**src/rtl/mips_tb_pkg.sv**
```systemverilog
`default_nettype none
// +----------------------------------------------------------------------------+
// | Package     : mips_tb_pkg                                                  |
// | Description : Shared types and constants for the MIPS program monitor.     |
// | Revision    : 1.0  initial release                                         |
// +----------------------------------------------------------------------------+
package mips_tb_pkg;

   // Monitor sequencing states
   typedef enum logic [1:0] {
      IDLE  = 2'd0,
      RUN   = 2'd1,
      CHECK = 2'd2,
      DONE  = 2'd3
   } mon_state_t;

   // CPU reset vector, where the program ROM is normally mapped
   localparam logic [31:0] MIPS_RESET_VECTOR = 32'hBFC00000;

   // All-zero word decodes as sll $0,$0,0, i.e. a no-op
   localparam logic [31:0] MIPS_NOP = 32'h0000_0000;

endpackage : mips_tb_pkg
`default_nettype wire

```
**src/rtl/mips_instr_rom.sv**
```systemverilog
`default_nettype none
// +----------------------------------------------------------------------------+
// | Module      : mips_instr_rom                                               |
// | Description : Loadable DEPTH-word instruction store with a byte-address    |
// |               window decode. Out-of-window or misaligned reads return NOP. |
// | Revision    : 1.0  initial release                                         |
// +----------------------------------------------------------------------------+
module mips_instr_rom
   import mips_tb_pkg::*;
#(
   parameter logic [31:0] BASE_ADDR = MIPS_RESET_VECTOR,
   parameter int          DEPTH     = 64
) (
   input  logic                     clk,
   input  logic                     reset,
   input  logic                     wr_en,
   input  logic [$clog2(DEPTH)-1:0] wr_addr,
   input  logic [31:0]              wr_data,
   input  logic [31:0]              rd_addr,
   output logic [31:0]              rd_data
);

   localparam int          AW        = $clog2(DEPTH);
   localparam logic [31:0] WIN_BYTES = 32'(4 * DEPTH);

   logic [31:0] mem_q [DEPTH];
   logic [31:0] offset;
   logic        hit;

   // Storage: cleared to NOP on reset, written one word per load cycle
   always_ff @(posedge clk or posedge reset) begin
      if (reset) begin
         for (int i = 0; i < DEPTH; i++) begin
            mem_q[i] <= MIPS_NOP;
         end
      end else if (wr_en) begin
         mem_q[wr_addr] <= wr_data;
      end
   end

   // Window decode: the lower-bound test stops addresses below BASE from
   // wrapping into the window, the upper-bound test stops aliasing above it
   always_comb begin
      offset  = rd_addr - BASE_ADDR;
      hit     = (rd_addr >= BASE_ADDR) && (offset < WIN_BYTES) && (rd_addr[1:0] == 2'b00);
      rd_data = hit ? mem_q[offset[AW+1:2]] : MIPS_NOP;
   end

endmodule : mips_instr_rom
`default_nettype wire

```
**src/rtl/mips_prog_monitor.sv**
```systemverilog
`default_nettype none
// +----------------------------------------------------------------------------+
// | Module      : mips_prog_monitor                                            |
// | Description : Program ROM plus completion checker for MIPS CPU benches.    |
// |               Serves instructions, detects program end, compares $v0 and   |
// |               reports pass/fail with an enabled-cycle count.               |
// |               Optional timeout: define MIPS_MON_TIMEOUT_EN.                |
// | Revision    : 1.0  initial release                                         |
// +----------------------------------------------------------------------------+
module mips_prog_monitor
   import mips_tb_pkg::*;
#(
   parameter logic [31:0] BASE_ADDR  = MIPS_RESET_VECTOR,
   parameter int          DEPTH      = 64,
   parameter logic [31:0] HALT_ADDR  = 32'h0000_0000,
   parameter int          MAX_CYCLES = 1000,
   parameter int          CNT_W      = 16
) (
   input  logic                     clk,
   input  logic                     reset,
   input  logic                     clk_enable,
   input  logic                     active,
   input  logic [31:0]              instr_address,
   output logic [31:0]              instr_readdata,
   input  logic [31:0]              register_v0,
   input  logic                     load_en,
   input  logic [$clog2(DEPTH)-1:0] load_addr,
   input  logic [31:0]              load_data,
   input  logic                     start,
   input  logic [31:0]              expected_v0,
   output logic                     done,
   output logic                     pass,
   output logic                     fail,
   output logic [CNT_W-1:0]         cycle_count
);

`ifdef MIPS_MON_TIMEOUT_EN
   localparam logic [CNT_W-1:0] TIMEOUT_CNT = CNT_W'(MAX_CYCLES - 1);
`endif

   mon_state_t       state_q, state_d;
   logic [CNT_W-1:0] count_q, count_d;
   logic             done_q, done_d;
   logic             pass_q, pass_d;
   logic             fail_q, fail_d;
   logic [CNT_W-1:0] count_inc;
   logic             halt_hit;
   logic             rom_wr;

   // ROM is only writable while no program is being observed
   assign rom_wr = load_en && ((state_q == IDLE) || (state_q == DONE));

   mips_instr_rom #(
      .BASE_ADDR (BASE_ADDR),
      .DEPTH     (DEPTH)
   ) u_rom (
      .clk     (clk),
      .reset   (reset),
      .wr_en   (rom_wr),
      .wr_addr (load_addr),
      .wr_data (load_data),
      .rd_addr (instr_address),
      .rd_data (instr_readdata)
   );

   // Next-state logic: sequencing, saturating counter and result capture
   always_comb begin
      state_d   = state_q;
      count_d   = count_q;
      done_d    = done_q;
      pass_d    = pass_q;
      fail_d    = fail_q;
      count_inc = (count_q == '1) ? count_q : count_q + 1'b1;
      halt_hit  = (instr_address == HALT_ADDR) || !active;
      case (state_q)
         IDLE: begin
            if (start) begin
               state_d = RUN;
               count_d = '0;
            end
         end
         RUN: begin
            // A stalled CPU freezes everything, including the halt test
            if (clk_enable) begin
               count_d = count_inc;
               if (halt_hit) begin
                  state_d = CHECK;
               end
`ifdef MIPS_MON_TIMEOUT_EN
               else if (count_inc == TIMEOUT_CNT) begin
                  state_d = DONE;
                  done_d  = 1'b1;
                  pass_d  = 1'b0;
                  fail_d  = 1'b1;
               end
`endif
            end
         end
         CHECK: begin
            pass_d  = (register_v0 == expected_v0);
            fail_d  = (register_v0 != expected_v0);
            done_d  = 1'b1;
            state_d = DONE;
         end
         DONE: begin
            if (start) begin
               state_d = RUN;
               count_d = '0;
               done_d  = 1'b0;
               pass_d  = 1'b0;
               fail_d  = 1'b0;
            end
         end
         default: begin
            state_d = IDLE;
         end
      endcase
   end

   // State and result registers, asynchronously cleared
   always_ff @(posedge clk or posedge reset) begin
      if (reset) begin
         state_q <= IDLE;
         count_q <= '0;
         done_q  <= 1'b0;
         pass_q  <= 1'b0;
         fail_q  <= 1'b0;
      end else begin
         state_q <= state_d;
         count_q <= count_d;
         done_q  <= done_d;
         pass_q  <= pass_d;
         fail_q  <= fail_d;
      end
   end

   assign done        = done_q;
   assign pass        = pass_q;
   assign fail        = fail_q;
   assign cycle_count = count_q;

endmodule : mips_prog_monitor
`default_nettype wire

```
**config.mk**
```make
export PLATFORM = asap7
export DESIGN_NAME = mips_prog_monitor
export DESIGN_NICKNAME = d
export VERILOG_FILES = /design/src/rtl/mips_tb_pkg.sv /design/src/rtl/mips_instr_rom.sv /design/src/rtl/mips_prog_monitor.sv
export SDC_FILE = /design/constraint.sdc
export NUM_CORES = 2
export LEC_CHECK = 0
export BUFFER_PORTS_ARGS = -buffer_cell BUFx3_ASAP7_75t_R
export CAP_MARGIN = 20
export CELL_PAD_IN_SITES_DETAIL_PLACEMENT = 1
export CELL_PAD_IN_SITES_GLOBAL_PLACEMENT = 1
export CORE_ASPECT_RATIO = 0.7
export CORE_MARGIN = 1
export CORE_UTILIZATION = 38
export CORNER = WC
export DETAILED_ROUTE_END_ITERATION = 12
export GPL_TIMING_DRIVEN = 0
export PLACE_DENSITY = 0.74
export SLEW_MARGIN = 20
export SYNTH_ARGS = -nofsm -noshare
export SYNTH_HDL_FRONTEND = slang
export SYNTH_SLANG_ARGS = --single-unit
```
**constraint.sdc**
```tcl
# times in ps, capacitances in fF
create_clock -name clk -period 34580 [get_ports clk]
set_clock_uncertainty 5 [all_clocks]
set_input_delay 5187 -clock clk [delete_from_list [all_inputs] [get_ports clk]]
set_output_delay 5187 -clock clk [all_outputs]
set_load 0.5 [all_outputs]
```
### Word-level counts from Yosys, hierarchy flattened

Cells that the tools add are included.

* equality and inequality tests: 11
* multiplexer cells: 19
* reductions and logical operators: 16
* bitwise gates (word level): 2
* magnitude comparators: 5
* $add $sub $neg: 2

Operator list (number)
* bitwise mux 2048 bit: 1
* binary-select mux 32 bit (select 6 bit): 1
* demux 32 bit (select 6 bit): 1
* 2-to-1 mux 32 bit: 4
* 2-to-1 mux 16 bit: 3
* == test 32 bit: 1
* >= comparator 32 bit (second input constant): 1
* zero test 32 bit: 1
* < comparator 32 x 9 -> 1 bit (second input constant): 1
* inequality test 32 bit: 1
* one-hot mux 16 bit (2 select lines): 1
* subtractor 32 bit (second input constant): 1
* adder 16 x 1 -> 16 bit (second input constant): 1
* == test 16 bit (second input constant): 1
* >= comparator 7 bit (second input constant): 2
* NOT 6 -> 7 bit: 2
* inequality test 2 bit (second input constant): 4
* < comparator 7 x 1 -> 1 bit (second input constant): 1
* 2-to-1 mux 2 bit: 3
* one-hot mux 1 bit (2 select lines): 3
* one-hot mux 2 bit (3 select lines): 1
* == test 2 bit (second input constant): 2
* logical AND 1 bit: 4
* zero test 2 bit: 2
* other kinds (10): 12

* register bits after elaboration: 2069
* input bits: 140
* logic and storage cells: 124
* output and inout port bits: 51

### Depth between registers and ports, before layout

* word-level depth: 6
* gate-level depth with buffers: 11
* depth with buffers taken out: 7

### Cells and area by module

Synthesis repeated with hierarchy kept, for this count alone.

* cell total of the unflattened synthesis: 10373
* area total of the unflattened synthesis: 1567.671 sq um

Modules (own cells, without submodules)
* mips_instr_rom: instances 1, cells each 10183, seq. area each 776.356 sq um, area each 1542.826 sq um
* mips_prog_monitor: instances 1, cells each 190, seq. area each 7.961 sq um, area each 24.844 sq um

### Least setup slack after synthesis

Ideal clock, no wire load.

* path type: in2out
* start: in instr_address[3]
* end: out instr_readdata[28]
* buffers on the path: 3
* cell stages on the path: 10
* setup slack: 23786.4 ps
* arrival time: 5601.6 ps
* required time: 29388.0 ps
* cell sequence: BUFx4f > INVx3 > AND2x2 > BUFx2 > OA211x2 > OR4x1 > OA211x2 > OR3x1 > OA211x2 > BUFx3

* longest elaborated chain between the ends: 6
* elaborated cells between the ends (all ways): 10
* those cells by class: add/sub: 1; order compare: 2; mux: 4; bitwise: 1; reduce/logical: 2

Ends and longest elaborated chain
* start, declared: line mips_prog_monitor.sv:23 `input logic [31:0] instr_address,`
* branches (longest 5 deep; another with subtractor 32 bit)
* 2-to-1 mux 32 bit *: line mips_instr_rom.sv:46 `rd_data = hit ? mem_q[offset[AW+1:2]] : MIPS_NOP;`
* end, declared: line mips_prog_monitor.sv:24 `output logic [31:0] instr_readdata,`

Every way passes the cells marked *. The select of a mux whose other input is x is not followed.

==> load_flow_metrics.sql <==
INSERT INTO impl_metrics (metric_group, metric, value, unit) VALUES
('synth', 'synth_top_cell_area_share', '48.84', '%'),
('worst_setup_path', 'timing.critical_path.depth', '12', ''),
('timing', 'timing_hold_violations_final', '0', ''),
('placement', 'hpwl', '68.04', 'mm'),
('worst_setup_path', 'cp-end-kind', 'output port', ''),
('worst_setup_path', 'cp_max_fo', '10', ''),
('placement', 'place.gp.congestion', '0.8314', ''),
('timing', 'finalWorstPathRequiredPeriod', '11420', 'ps'),
('floorplanning', 'die_h', '56.39', 'um'),
('floorplanning', 'placeableCoreArea', '4214', 'um^2'),
('worst_setup_path', 'crit_chain', 'BUFx3 -> INVx2 -> BUFx3 -> BUFx3 -> BUFx3 -> BUFx2 -> BUFx2 -> AOI211x1 -> OA33x2 -> AOI21x1 -> AOI211x1 -> BUFx3', ''),
('cts', 'ctsHoldBuffers', '0', ''),
('cts', 'cts.path.max_buffers', '3', ''),
('worst_setup_path', 'rr_worst_depth', '12', ''),
('pwr', 'powerDensity', '116.8', 'nW/um^2'),
('min_path', 'hold_path.class', 'reg2reg', ''),
('pwr', 'vdd.ir_drop.worst', '0.07693', 'mV'),
('worst_setup_path', 'timing.critical_path.mode_cell', 'BUFx3', ''),
('timing', 'fmaxAchievable', '87.57', 'MHz'),
('cts', 'cts_root_buffer', 'BUFx16f', ''),
('drt', 'dr_total_vias', '150992', ''),
('worst_setup_path', 'worst-path-buf-inv', '8', ''),
('worst_setup_path', 'critical_path.reg2reg.endpoint', 'u_rom.mem_q[1552]$_DFFE_PP0P_', ''),
('final_layout', 'layout.filler_cells', '25594', ''),
('synth', 'synth.distinct_cells', '40', ''),
('pwr', 'power.leakage', '19360', 'nW'),
('drt', 'detail_routed_via_count_per_cell', '10.56', ''),
('floorplanning', 'rows', '201', ''),
('final_layout', 'final_net_count', '13630', ''),
('placement', 'io_buffers', '156', ''),
('synth', 'synth.ff_latch_count', '2069', ''),
('drt', 'detail_route.iter0.violations', '5927', ''),
('worst_setup_path', 'cp_top_family', 'buffers and inverters', ''),
('synth', 'netlist_area', '1606', 'um^2'),
('worst_setup_path', 'worst_path_largest_cell_delay', '153', 'ps'),
('synth', 'netlist.top_cell.by_area', 'DFFASRHQNx1', ''),
('cts', 'cts_setup_buffers', '0', ''),
('status', 'status', 'finished clean', ''),
('drt', 'ant_nets', '0', ''),
('worst_setup_path', 'worst_reg_to_reg_setup_slack', '33797', 'ps'),
('floorplanning', 'initial_core_util', '38.11', '%'),
('cts', 'numCtsBuffers', '115', ''),
('synth', 'synth.yosys.seq_area_share', '48.84', '%'),
('synth', 'yosys_warnings', '1', ''),
('final_layout', 'area_delta_synth_final', '13.46', '%'),
('global_route', 'grt.overflow.total', '0', ''),
('timing', 'final-setup-viol-count', '0', ''),
('floorplanning', 'io-pin-count', '191', ''),
('final_layout', 'insertedDiodeCount', '0', ''),
('timing', 'unrepaired_setup_endpoints_after_global_routing', 'false', ''),
('job', 'maxCapViolations', '0', ''),
('global_route', 'grt_pass1_vias', '111152', ''),
('cts', 'cts_sinks', '2069', ''),
('timing', 'final.setup.worst_slack', '23160', 'ps'),
('drt', 'remaining_drc_errors', '0', ''),
('placement', 'placedCellCount', '14077', ''),
('final_layout', 'multi_input_comb_area', '702.8', 'um^2'),
('cts', 'insertion_delay', '173', 'ps'),
('floorplanning', 'die_width', '79.70', 'um'),
('cts', 'cts.htree.levels', '3', ''),
('worst_setup_path', 'crit_path_end', 'instr_readdata[10]', ''),
('worst_setup_path', 'setup.worst_path.start', 'instr_address[4]', ''),
('global_route', 'grt_max_degree', '32', ''),
('worst_setup_path', 'criticalPathCategory', 'in2out', ''),
('worst_setup_path', 'cp_slowest_cell', 'BUFx2', ''),
('synth', 'postSynthAreaPerCell', '0.1452', 'um^2'),
('timing', 'slew_violations', '0', ''),
('worst_setup_path', 'critPathArrivalTime', '6228', 'ps'),
('timing', 'fin_crit_sh', '33.02', '%'),
('cts', 'tritoncts_clock_tree', 'built', ''),
('final_layout', 'drive_above_1_share', '37.18', '%');
## synthesized netlist by cell type
| cell type | instances |
|---|---|
| INVx3 | 1 |
| OAI21x1 | 28 |
| BUFx4f | 10 |
| INVx2 | 3 |
| AND2x2 | 227 |
| BUFx2 | 1036 |
| BUFx3 | 98 |
| NAND2x1 | 2164 |
| NAND2x2 | 14 |
| INVx1 | 704 |
| BUFx6f | 4 |
| XNOR2x2 | 10 |
| AND4x1 | 17 |
| AOI211x1 | 132 |
| XOR2x2 | 16 |
| BUFx12f | 6 |
| AND3x1 | 62 |
| DFFASRHQNx1 | 2069 |
| AO22x1 | 7 |
| OA211x2 | 842 |
| TIEHIx1 | 1 |
| AO211x2 | 1 |
| OA33x2 | 25 |
| AO21x1 | 915 |
| OR2x2 | 158 |
| AO31x2 | 1 |
| AO33x2 | 12 |
| NAND3x1 | 1 |
| AO221x1 | 7 |
| OA222x2 | 1 |
| OA21x2 | 2127 |
| OAI22x1 | 5 |
| BUFx5 | 2 |
| NOR2x1 | 14 |
| AO32x1 | 23 |
| OR3x1 | 96 |
| AOI21x1 | 36 |
| NOR3x1 | 2 |
| OR4x1 | 175 |
| OR5x1 | 10 |
## worst reg2reg max path, delay by kind of cell, from the launching register on
family	cells	stage delay, ps
flip-flops	1	88
AND/OR/NAND/NOR	5	303
AO/OA/AOI/OAI	1	38
buffers and inverters	6	300
## registers in the layout, summed over array words and instances (netlist names)
register / cells
done: 1
cycle_count: 16
pass: 1
fail: 1
state_q: 2
u_rom.mem_q: 2048
## logic make-up (layout without fill, tap and decap cells)
group | count (synthesis) | in the layout | synth area share, %
compound gates | 4162 | 4162 | 27.23
xor+xnor | 26 | 26 | 0.2597
buf+inv | 1864 | 2320 | 7.392
flops | 2069 | 2069 | 48.84
other cells | 1 | 2069 | 0.002724
simple gates | 2940 | 2940 | 16.27
## placed cells by master (no fill, tap or decap), types with 19 or more instances in the layout
cell type,count
OA33x2,25
BUFx3,254
OAI21x1,28
OA21x2,2127
BUFx16f,66
BUFx2,1052
AO32x1,23
AND2x2,227
AND3x1,62
NAND2x1,2164
OA211x2,842
AOI21x1,36
AO21x1,915
BUFx10,21
INVx1,703
DFFASRHQNx1,2069
AOI211x1,132
OR2x2,158
TIEHIx1,2069
OR3x1,96
OR4x1,175
BUFx12f,19
BUFx24,114
BUFx8,22
## through the flow
| stage | util, % | hold slack [ps] | power (mW) | instance area [um^2] |
|---|---|---|---|---|
| 2_1_floorplan | - | 74.49 | 0.1507 | 1696 |
| 3_3_place_gp | 41.06 | 77.47 | 0.1676 | 1731 |
| 3_5_place_dp | 41.67 | 78.02 | 0.1558 | 1756 |
| 4_1_cts | 43.22 | 78.05 | 0.2083 | 1822 |
| 5_1_grt | 43.23 | 82.61 | 0.2136 | 1822 |
| 6_report | 43.23 | 76.93 | 0.2128 | 1822 |
## report_power, final
group,internal [mW],switching [mW]
Sequential,0.0712,0.00909
Combinational,0.0303,0.0299
Clock,0.0308,0.0221
## worst min-delay path by stage
stage	endpoint	start	slack, ps	cells after the start
floorplan	pass$_DFFE_PP0P_	pass$_DFFE_PP0P_	74	1
global placement	done$_DFFE_PP0P_	done$_DFFE_PP0P_	77	1
detailed placement	done$_DFFE_PP0P_	done$_DFFE_PP0P_	78	1
CTS	done$_DFFE_PP0P_	done$_DFFE_PP0P_	78	1
global route	pass$_DFFE_PP0P_	pass$_DFFE_PP0P_	83	1
finish	done$_DFFE_PP0P_	done$_DFFE_PP0P_	77	1
## cell type report
type | count | area share, %
multi-input cells | 7128 | 38.57
plain buffers | 1156 | 4.811
well taps | 706 | 1.130
flip-flops and latches | 2069 | 43.05
clock buffers | 174 | 3.265
repair buffers | 243 | 2.175
tie cells | 2069 | 4.967
inverters | 708 | 1.706
clock inverters | 39 | 0.3257
## routing by layer
| metal | GRT usage, % | wire (um) |
|---|---|---|
| M2 | 45.38 | 23490 |
| M3 | 37.52 | 34780 |
| M4 | 27.71 | 27060 |
| M5 | 8.220 | 5668 |
| M6 | 2.100 | 1958 |
| M7 | 0.04050 | 38 |
Note: power is estimated with default switching activity, not from simulation.
